File: config.mk
export PLATFORM = ihp-sg13g2
export DESIGN_NAME = alu_exec_unit
export DESIGN_NICKNAME = d
export VERILOG_FILES = /design/src/rtl/alu_exec_unit.sv
export SDC_FILE = /design/constraint.sdc
export NUM_CORES = 1
export LEC_CHECK = 0
export ABC_AREA = 1
export BUFFER_PORTS_ARGS = -buffer_cell sg13g2_buf_2
export CAP_MARGIN = 20
export CORE_MARGIN = 20
export CORE_UTILIZATION = 61
export DETAILED_ROUTE_END_ITERATION = 8
export HOLD_SLACK_MARGIN = 0.05
export PLACE_DENSITY = 0.86
export SLEW_MARGIN = 0
export SYNTH_ARGS = -nofsm -noshare
export SYNTH_HDL_FRONTEND = slang
export SYNTH_SLANG_ARGS = --single-unit
export TNS_END_PERCENT = 20
File: constraint.sdc
create_clock -name clk -period 3.39 [get_ports clk]
set_input_delay 0.339 -clock clk [delete_from_list [all_inputs] [get_ports clk]]
set_output_delay 0.339 -clock clk [all_outputs]
set_load 0.01 [all_outputs]
File: src/rtl/alu_exec_unit.sv
// alu_exec_unit -- single-issue RV32-style integer ALU with valid/ready handshakes.
//
// Purpose:
//   Accepts one operation per handshake, latches the operands, and returns a
//   result through a valid/ready output port. Non-shift operations (and shifts by
//   zero) complete one cycle after acceptance. Shifts by a non-zero amount are
//   performed serially, one bit per cycle, so no barrel shifter is built.
//
// Ports:
//   clk       - sole clock, all state updates on the rising edge
//   rst_n     - synchronous active-low reset
//   in_valid  - request valid
//   in_ready  - unit can accept a request this cycle
//   alu_ctrl  - 4-bit operation code
//   op_a      - operand A (rs1)
//   op_b      - operand B (rs2 or immediate); shift amount is op_b[4:0]
//   out_valid - result valid
//   out_ready - consumer accepts result
//   result    - operation result
//   zero      - high when result == 0
//   illegal   - high with out_valid when alu_ctrl was unsupported
module alu_exec_unit #(
  parameter int XLEN = 32
) (
  input  logic            clk,
  input  logic            rst_n,
  input  logic            in_valid,
  output logic            in_ready,
  input  logic [3:0]      alu_ctrl,
  input  logic [XLEN-1:0] op_a,
  input  logic [XLEN-1:0] op_b,
  output logic            out_valid,
  input  logic            out_ready,
  output logic [XLEN-1:0] result,
  output logic            zero,
  output logic            illegal
);

  localparam logic [3:0] OP_ADD  = 4'd0;
  localparam logic [3:0] OP_SLL  = 4'd1;
  localparam logic [3:0] OP_SLT  = 4'd2;
  localparam logic [3:0] OP_SLTU = 4'd3;
  localparam logic [3:0] OP_XOR  = 4'd4;
  localparam logic [3:0] OP_SRL  = 4'd5;
  localparam logic [3:0] OP_OR   = 4'd6;
  localparam logic [3:0] OP_AND  = 4'd7;
  localparam logic [3:0] OP_SUB  = 4'd8;
  localparam logic [3:0] OP_SRA  = 4'd9;

  typedef enum logic [1:0] {
    IDLE  = 2'd0,
    SHIFT = 2'd1,
    DONE  = 2'd2
  } state_t;

  state_t          state_q, state_d;
  logic [4:0]      cnt_q, cnt_d;
  logic [3:0]      ctrl_q, ctrl_d;
  logic [XLEN-1:0] res_q, res_d;
  logic            illegal_q, illegal_d;
  logic            valid_q, valid_d;

  logic [4:0]      shamt;
  logic            is_shift;
  logic            accept;
  logic [XLEN-1:0] calc_res;
  logic            calc_ill;

  // Single-cycle datapath for the live request. Shift codes only reach this
  // path when shamt == 0, so their result is simply op_a.
  always_comb begin
    shamt    = op_b[4:0];
    is_shift = (alu_ctrl == OP_SLL) || (alu_ctrl == OP_SRL) || (alu_ctrl == OP_SRA);
    calc_res = '0;
    calc_ill = 1'b0;
    case (alu_ctrl)
      OP_ADD:  calc_res = op_a + op_b;
      OP_SUB:  calc_res = op_a - op_b;
      OP_SLT:  calc_res = {{(XLEN-1){1'b0}}, ($signed(op_a) < $signed(op_b))};
      OP_SLTU: calc_res = {{(XLEN-1){1'b0}}, (op_a < op_b)};
      OP_XOR:  calc_res = op_a ^ op_b;
      OP_OR:   calc_res = op_a | op_b;
      OP_AND:  calc_res = op_a & op_b;
      OP_SLL, OP_SRL, OP_SRA: calc_res = op_a;
      default: calc_ill = 1'b1;
    endcase
  end

  // A finished result may be replaced in the same cycle it is consumed,
  // which is what removes the bubble between back-to-back operations.
  always_comb begin
    in_ready  = rst_n && ((state_q == IDLE) || ((state_q == DONE) && out_ready));
    accept    = in_valid && in_ready;
    state_d   = state_q;
    cnt_d     = cnt_q;
    ctrl_d    = ctrl_q;
    res_d     = res_q;
    illegal_d = illegal_q;
    valid_d   = valid_q;
    case (state_q)
      IDLE, DONE: begin
        if ((state_q == DONE) && out_ready) begin
          state_d = IDLE;
          valid_d = 1'b0;
        end
        if (accept) begin
          ctrl_d = alu_ctrl;
          if (is_shift && (shamt != 5'd0)) begin
            state_d   = SHIFT;
            res_d     = op_a;
            cnt_d     = shamt;
            illegal_d = 1'b0;
            valid_d   = 1'b0;
          end else begin
            state_d   = DONE;
            res_d     = calc_res;
            cnt_d     = 5'd0;
            illegal_d = calc_ill;
            valid_d   = 1'b1;
          end
        end
      end
      SHIFT: begin
        case (ctrl_q)
          OP_SLL:  res_d = {res_q[XLEN-2:0], 1'b0};
          OP_SRA:  res_d = {res_q[XLEN-1], res_q[XLEN-1:1]};
          default: res_d = {1'b0, res_q[XLEN-1:1]};
        endcase
        cnt_d = cnt_q - 5'd1;
        // The last single-bit step happens this cycle, so the result is valid next.
        if (cnt_q == 5'd1) begin
          state_d = DONE;
          valid_d = 1'b1;
        end
      end
      default: begin
        state_d = IDLE;
        valid_d = 1'b0;
      end
    endcase
  end

  always_ff @(posedge clk) begin
    if (!rst_n) begin
      state_q   <= IDLE;
      cnt_q     <= 5'd0;
      ctrl_q    <= 4'd0;
      res_q     <= '0;
      illegal_q <= 1'b0;
      valid_q   <= 1'b0;
    end else begin
      state_q   <= state_d;
      cnt_q     <= cnt_d;
      ctrl_q    <= ctrl_d;
      res_q     <= res_d;
      illegal_q <= illegal_d;
      valid_q   <= valid_d;
    end
  end

  assign out_valid = valid_q;
  assign result    = res_q;
  assign illegal   = illegal_q;
  assign zero      = (res_q == '0);

endmodule

==> out/metrics.csv, run 1 <==
stage,metric,value,unit
pwr,swShare,31.1,%
min_path,min_path_type,reg -> reg,
critical_path,cp-endpoint,result[30]$_SDFFE_PN0P_,
yosys,seq_area_frac_synth,19.5,%
routing,drc_errors,0,
pwr,clockPowerShare,15.1,%
routing,drtPass1Iterations,4,
critical_path,timing.rr.start,state_q[1]$_SDFFE_PN0P_,
pwr,switchingPower,462,uW
sta,finalClockSkew,0.00761,ns
clock_tree,cts-hold-fix-buffers,0,
floorplan,die-area,30400,um2
floorplan,ios,108,
layout,diodes,0,
sta,timing.final.ws_setup,0.172,ns
floorplan,die_height,174,um
critical_path,crit_path_start,op_b[1],
floorplan,rows,34,
pwr,power.leakage,0.344,uW
clock_tree,cts_tree,done,
placed_design,dp_cells,1226,
sta,period_minus_slack,3.22,ns
pwr,peakVddDrop,0.00166,V
yosys,synthCells,1066,
global_route,grt_start_max_net_pins,9,
sta,fin_crit_sh,94.9,%
outcome,run_status,"complete, no violations",
clock_tree,cts_buffers,9,
routing,wl,27500,um
routing,wire_per_inst,22.0,um
sta,rsz0062_at_grt,yes,
clock_tree,cts-root-buf,buf_4,
layout,fin_nets,1320,
clock_tree,h-tree-depth,3,
sta,whs,0.293,ns
layout,drive_above_1_share,18.2,%
critical_path,cp-start-kind,input pin,
critical_path,crit_top_cell,nand2_2,
floorplan,start_util,64.1,%
pwr,power_frac_seq,51.7,%
sta,slew_headroom,80.7,%
pwr,p_comb_share,33.2,%
global_route,gr-total-overflow,0,
clock_tree,cts.sinks,44,
sta,fanout_violations,0,
placed_design,dp_hpwl,22600,um
yosys,ys_types,33,
clock_tree,clock_latency,0.24,ns
global_route,antenna_found_initial,0,
yosys,ys_seq_elements,44,
critical_path,r2r_slack,1.61,ns
critical_path,cp_max_fo,8,
sta,worstMarginPinSlew,0.485,ns
placed_design,pre_cts_ws,-0.0894,ns
placed_design,place_congestion,0.532,
layout,multiInputGateArea,7620,um2
pwr,intPower,1020,uW
routing,drtIter0Drc,519,
clock_tree,cts_buffer_depth,2,
sta,finalSetupViolCount,0,
routing,vias,7710,
placed_design,port_buffers,107,
routing,wl_metal2,14000,um
routing,routed-wl-metal4,1930,um
min_path,min_from,ctrl_q[0]$_SDFFE_PN0P_,
job,max-cap-violations,0,
sta,tns,0,ns
sta,max_freq,311,MHz
critical_path,rr_worst_depth,12,
global_route,grt_util_all_layers,11.9,%
critical_path,crit_arrival,3.33,ns
sta,slew_violations,0,
critical_path,path_class,in -> reg,
floorplan,fp.dieW,174,um
layout,layout.cells.non_filler,1250,
clock_tree,path_clk_slew,0.05,ns
floorplan,n_tap_cell,0,
pwr,power_density,118,nW/um2
critical_path,r2r_end,result[7]$_SDFFE_PN0P_,
floorplan,core_area,17200,um2
critical_path,critical_path_required,3.50,ns
sta,finalHoldViolCount,0,
layout,areaGrowthSynthToFinish,13.7,%
routing,antenna_left,0,
critical_path,max_stage_delay,0.21,ns
yosys,ys.warnings.count,1,
yosys,netlist_area,11000,um2
layout,register_area,2160,um2
yosys,syn_area_per_cell,10.4,um2
routing,via_per_inst,6.17,
global_route,grt_pass1_vias,7204,
critical_path,crit_path_end_kind,flip-flop,
layout,fin_util,72.9,%
critical_path,critPathSlowestCell,xor2_1,
layout,fill_cells,945,
global_route,grt_pass1_wl,43800,um
routing,wl_metal3,11600,um
yosys,synth_ff_type,dfrbpq_1,
## worst min-delay path by stage
stage | to | cells past startpoint | slack (ns)
2_1_floorplan | ctrl_q[0]$_SDFFE_PN0P_ | 2 | 0.27
3_3_place_gp | ctrl_q[0]$_SDFFE_PN0P_ | 2 | 0.27
3_5_place_dp | ctrl_q[0]$_SDFFE_PN0P_ | 2 | 0.28
4_1_cts | ctrl_q[0]$_SDFFE_PN0P_ | 2 | 0.29
5_1_grt | ctrl_q[0]$_SDFFE_PN0P_ | 2 | 0.30
6_report | ctrl_q[0]$_SDFFE_PN0P_ | 2 | 0.29
## worst max-delay path: cells and delay by family
| kind | cells | cell delay, ns |
|---|---|---|
| AOI/OAI and AO/OA | 10 | 1.04 |
| buffers and inverters | 4 | 0.24 |
| xor gates and xnor gates | 1 | 0.21 |
| and+or+nand+nor | 22 | 1.49 |
## metrics by stage
| stage | power (uW) | area, um2 |
|---|---|---|
| 4_1_cts | 1470 | 12400 |
| 2_1_floorplan | 1100 | 11300 |
| 6_report | 1480 | 12500 |
| 3_5_place_dp | 1250 | 12300 |
| 3_3_place_gp | 1240 | 12300 |
| 5_1_grt | 1570 | 12500 |
## Yosys cell counts (13+ instances only)
library cell	n	area (um2)
a21o_1	16	203
a21oi_1	150	1360
a221oi_1	15	218
a22oi_1	22	239
buf_1	43	312
dfrbpq_1	44	2160
inv_1	126	686
nand2_1	148	1070
nand2_2	65	708
nand2b_1	20	181
nand3_1	75	680
nand4_1	19	207
nor2_1	100	726
nor2_2	13	142
nor2b_1	13	118
o21ai_1	124	1120
## power groups by stage
| stage | clock (uW) | sequential (uW) | combinational (uW) |
|---|---|---|---|
| after floorplan | 0 | 775 | 321 |
| after global placement | 0 | 776 | 467 |
| after detailed placement | 0 | 777 | 476 |
| after CTS | 227 | 767 | 478 |
| after global routing | 248 | 770 | 547 |
| final | 225 | 768 | 493 |
## kinds of logic after synthesis
logic type	count (synthesis)	synth area share, %
and+or+nand+nor	487	38.2
xor gates and xnor gates	10	1.32
DFF	44	19.5
AOI/OAI and AO/OA	334	29.4
other	1	0.0658
buffers and inverters	190	11.5
## routing by layer
metal	vias up	global-route usage, %	share of wire (%)
Metal5	-	0	0
Metal1	3932	-	-
Metal2	3462	31.2	51
Metal4	0	0.0885	7.0
Metal3	316	18.0	42
## state kept, by name, indices dropped and copies added, names as in the netlist
register / count
result: 32
state_q: 2
illegal: 1
ctrl_q: 4
cnt_q: 5
## repair_timing
item	CTS	global route
endpoints found under the setup margin	0	7
setup buffers	0	11
resized for setup	0	3
## placed cells by master (no fill, tap or decap), drive strengths merged
| cell type | n |
|---|---|
| nand2 | 213 |
| buf | 186 |
| a21oi | 156 |
| inv | 145 |
| o21ai | 124 |
| nor2 | 113 |
| nand3 | 75 |
| dfrbpq | 44 |
| tiehi | 44 |
| nand2b | 28 |
| a22oi | 22 |
| nand4 | 19 |
| a21o | 17 |
| a221oi | 15 |
| nor2b | 14 |
| nor3 | 12 |
| nor4 | 10 |
| xnor2 | 8 |
| xor2 | 2 |
| and2 | 2 |
| nand3b | 1 |
## area by class of cell
type	count	area share, %
clock buffer	9	1.04
clock inverter	4	0.174
inverter	141	6.51
multi-input combinational	831	60.8
sequential	44	17.2
tie	44	2.55
timing repair buffer	177	11.8
Power figures use the tool's default switching activity.
==> run 2, diff against run 1 <==
==> constraint.sdc (replaced) <==
create_clock -name clk -period 3.5 [get_ports clk]
set_input_delay 0.35 -clock clk [delete_from_list [all_inputs] [get_ports clk]]
set_output_delay 0.35 -clock clk [all_outputs]
set_load 0.01 [all_outputs]
==> run 2 against run 1 <==
Effect of this change:
- critical path depth did not move
- global-route usage increased by 0.26 points
- total power down 3.7%
- sequential share of layout area is 0.12 points higher
- flip-flop and latch count did not move
- combinational power fell by 4.3%
- via count rose by 1.4%
- critical path type unchanged
- largest power group unchanged
==> out/metrics.csv, run 2 (synthesis gave the netlist of run 1 again) <==
stage,metric,value,unit
outcome,run_status,"complete, no violations",
placed_design,pre_cts_ws,0.0162,ns
pwr,p_total,1430,uW
critical_path,cp_max_fo,8,
layout,largest_reg_flops,32,
pwr,power_density,115,nW/um2
routing,antenna_left,0,
global_route,antenna_found_initial,0,
min_path,whs_path_depth,2,
clock_tree,path_clk_slew,0.05,ns
floorplan,core_area,17200,um2
global_route,grt_start_max_net_pins,9,
placed_design,place_congestion,0.535,
critical_path,max_stage_delay,0.20,ns
sta,fanout_violations,0,
global_route,grt_pass1_wl,44200,um
floorplan,ios,108,
routing,drtPass1Iterations,4,
routing,wl_metal2,13900,um
routing,vias,7817,
global_route,gr-total-overflow,0,
sta,timing.final.ws_setup,0.245,ns
critical_path,r2r_end,result[18]$_SDFFE_PN0P_,
sta,finalHoldViolCount,0,
min_path,min_to,ctrl_q[0]$_SDFFE_PN0P_,
sta,worstMarginPinSlew,0.465,ns
sta,slew_headroom,81.4,%
clock_tree,cts-root-buf,buf_4,
routing,drtIter0Drc,449,
routing,wl_metal3,11500,um
layout,fin_nets,1310,
layout,final_common_cell,a21oi_1,
global_route,grt_pass1_vias,7183,
routing,via_per_inst,6.30,
sta,max_freq,307,MHz
critical_path,crit_top_cell,nand2_2,
sta,finalSetupViolCount,0,
clock_tree,cts_tree,done,
routing,wl,27900,um
clock_tree,h-tree-depth,3,
pwr,power.leakage,0.342,uW
layout,drive_above_1_share,18.1,%
clock_tree,cts_buffer_depth,2,
floorplan,die-area,30400,um2
sta,period_minus_slack,3.25,ns
critical_path,path_class,in -> reg,
clock_tree,cts_buffers,9,
critical_path,cp-start-kind,input pin,
clock_tree,cts-hold-fix-buffers,0,
floorplan,die_height,174,um
pwr,peakVddDrop,0.00217,V
critical_path,timing.rr.start,state_q[1]$_SDFFE_PN0P_,
clock_tree,cts.sinks,44,
min_path,min_path_type,reg -> reg,
routing,drc_errors,0,
floorplan,fp.dieW,174,um
sta,finalClockSkew,0.00885,ns
layout,areaGrowthSynthToFinish,12.9,%
global_route,grt_util_all_layers,12.2,%
critical_path,crit_arrival,3.37,ns
placed_design,port_buffers,107,
clock_tree,clock_latency,0.23,ns
sta,slew_violations,0,
job,max-cap-violations,0,
layout,diodes,0,
critical_path,critical_path_required,3.61,ns
critical_path,r2r_slack,1.74,ns
routing,routed-wl-metal4,2400,um
sta,rsz0062_at_grt,yes,
routing,wire_per_inst,22.5,um
floorplan,n_tap_cell,0,
min_path,min_from,ctrl_q[0]$_SDFFE_PN0P_,
sta,fin_crit_sh,93.0,%
sta,whs,0.293,ns
critical_path,crit_path_end_kind,flip-flop,
layout,layout_common_cells,"150 x a21oi_1, 148 x nand2_1, 130 x inv_1, 124 x o21ai_1, 107 x buf_2",
critical_path,critPathSlowestCell,xor2_1,
placed_design,dp_hpwl,23100,um
floorplan,rows,34,
floorplan,start_util,64.1,%
critical_path,rr_worst_depth,12,
==> run 2: changes by cell type in the layout (fill, tap and decap cells not counted), sizes merged <==
cell / change
buf: -10
==> run 2: metal layers <==
metal / GRT usage (%) / vias up / share of wire, %
Metal1: - / 3912 / -
Metal2: 32.6 / 3514 / 50
Metal3: 17.6 / 387 / 41
Metal4: 0.295 / 4 / 8.6
Metal5: 0 / - / 0.079
==> run 2: worst max-delay path: cells and delay by family <==
kind / cells / cell delay (ns)
simple gates: 22 / 1.47
compound gates: 10 / 1.11
buf+inv: 4 / 0.25
xor+xnor: 1 / 0.20
==> run 2: per-stage QoR <==
step | std cells | setup TNS, ns | cell area (um2) | utilization, %
after floorplan | 1109 | 0 | 11300 | -
after global placement | 1226 | 0 | 12300 | 71.4
after detailed placement | 1226 | 0 | 12300 | 71.4
after CTS | 1239 | 0 | 12400 | 72.3
after global routing | 1240 | -0.00589 | 12500 | 72.4
final | 1240 | 0 | 12500 | 72.4
==> run 2: power breakdown <==
group	total, uW	internal (uW)	switching, uW
sequential	743	721	22.8
combinational	472	168	304
clock	214	98.0	116
total	1430	986	443
==> run 2: what timing repair did <==
action                     4_1_cts  5_1_grt
resized for setup                0        0
setup endpoints to repair        0        3
setup buffers                    0        1
==> run 2: area by class of cell <==
cell class                      instances  area [um2]
Clock buffer                            9         131
Fill cell                             963        4760
Timing Repair Buffer                  167        1410
Clock inverter                          4        21.8
Tie cell                               44         319
Sequential cell                        44        2160
Multi-Input combinational cell        831        7610
Inverter                              141         816
==> run 2: worst max path at each step <==
stage	endpoint	start	slack [ns]	cells past startpoint
final	result[30]$_SDFFE_PN0P_	op_b[1]	0.25	37
after global routing	result[31]$_SDFFE_PN0P_	op_b[1]	-0.006	38
after CTS	result[30]$_SDFFE_PN0P_	op_b[1]	0.27	37
after detailed placement	result[30]$_SDFFE_PN0P_	op_b[1]	0.02	37
after global placement	result[30]$_SDFFE_PN0P_	op_b[1]	0.09	37
after floorplan	result[30]$_SDFFE_PN0P_	op_b[1]	0.59	37
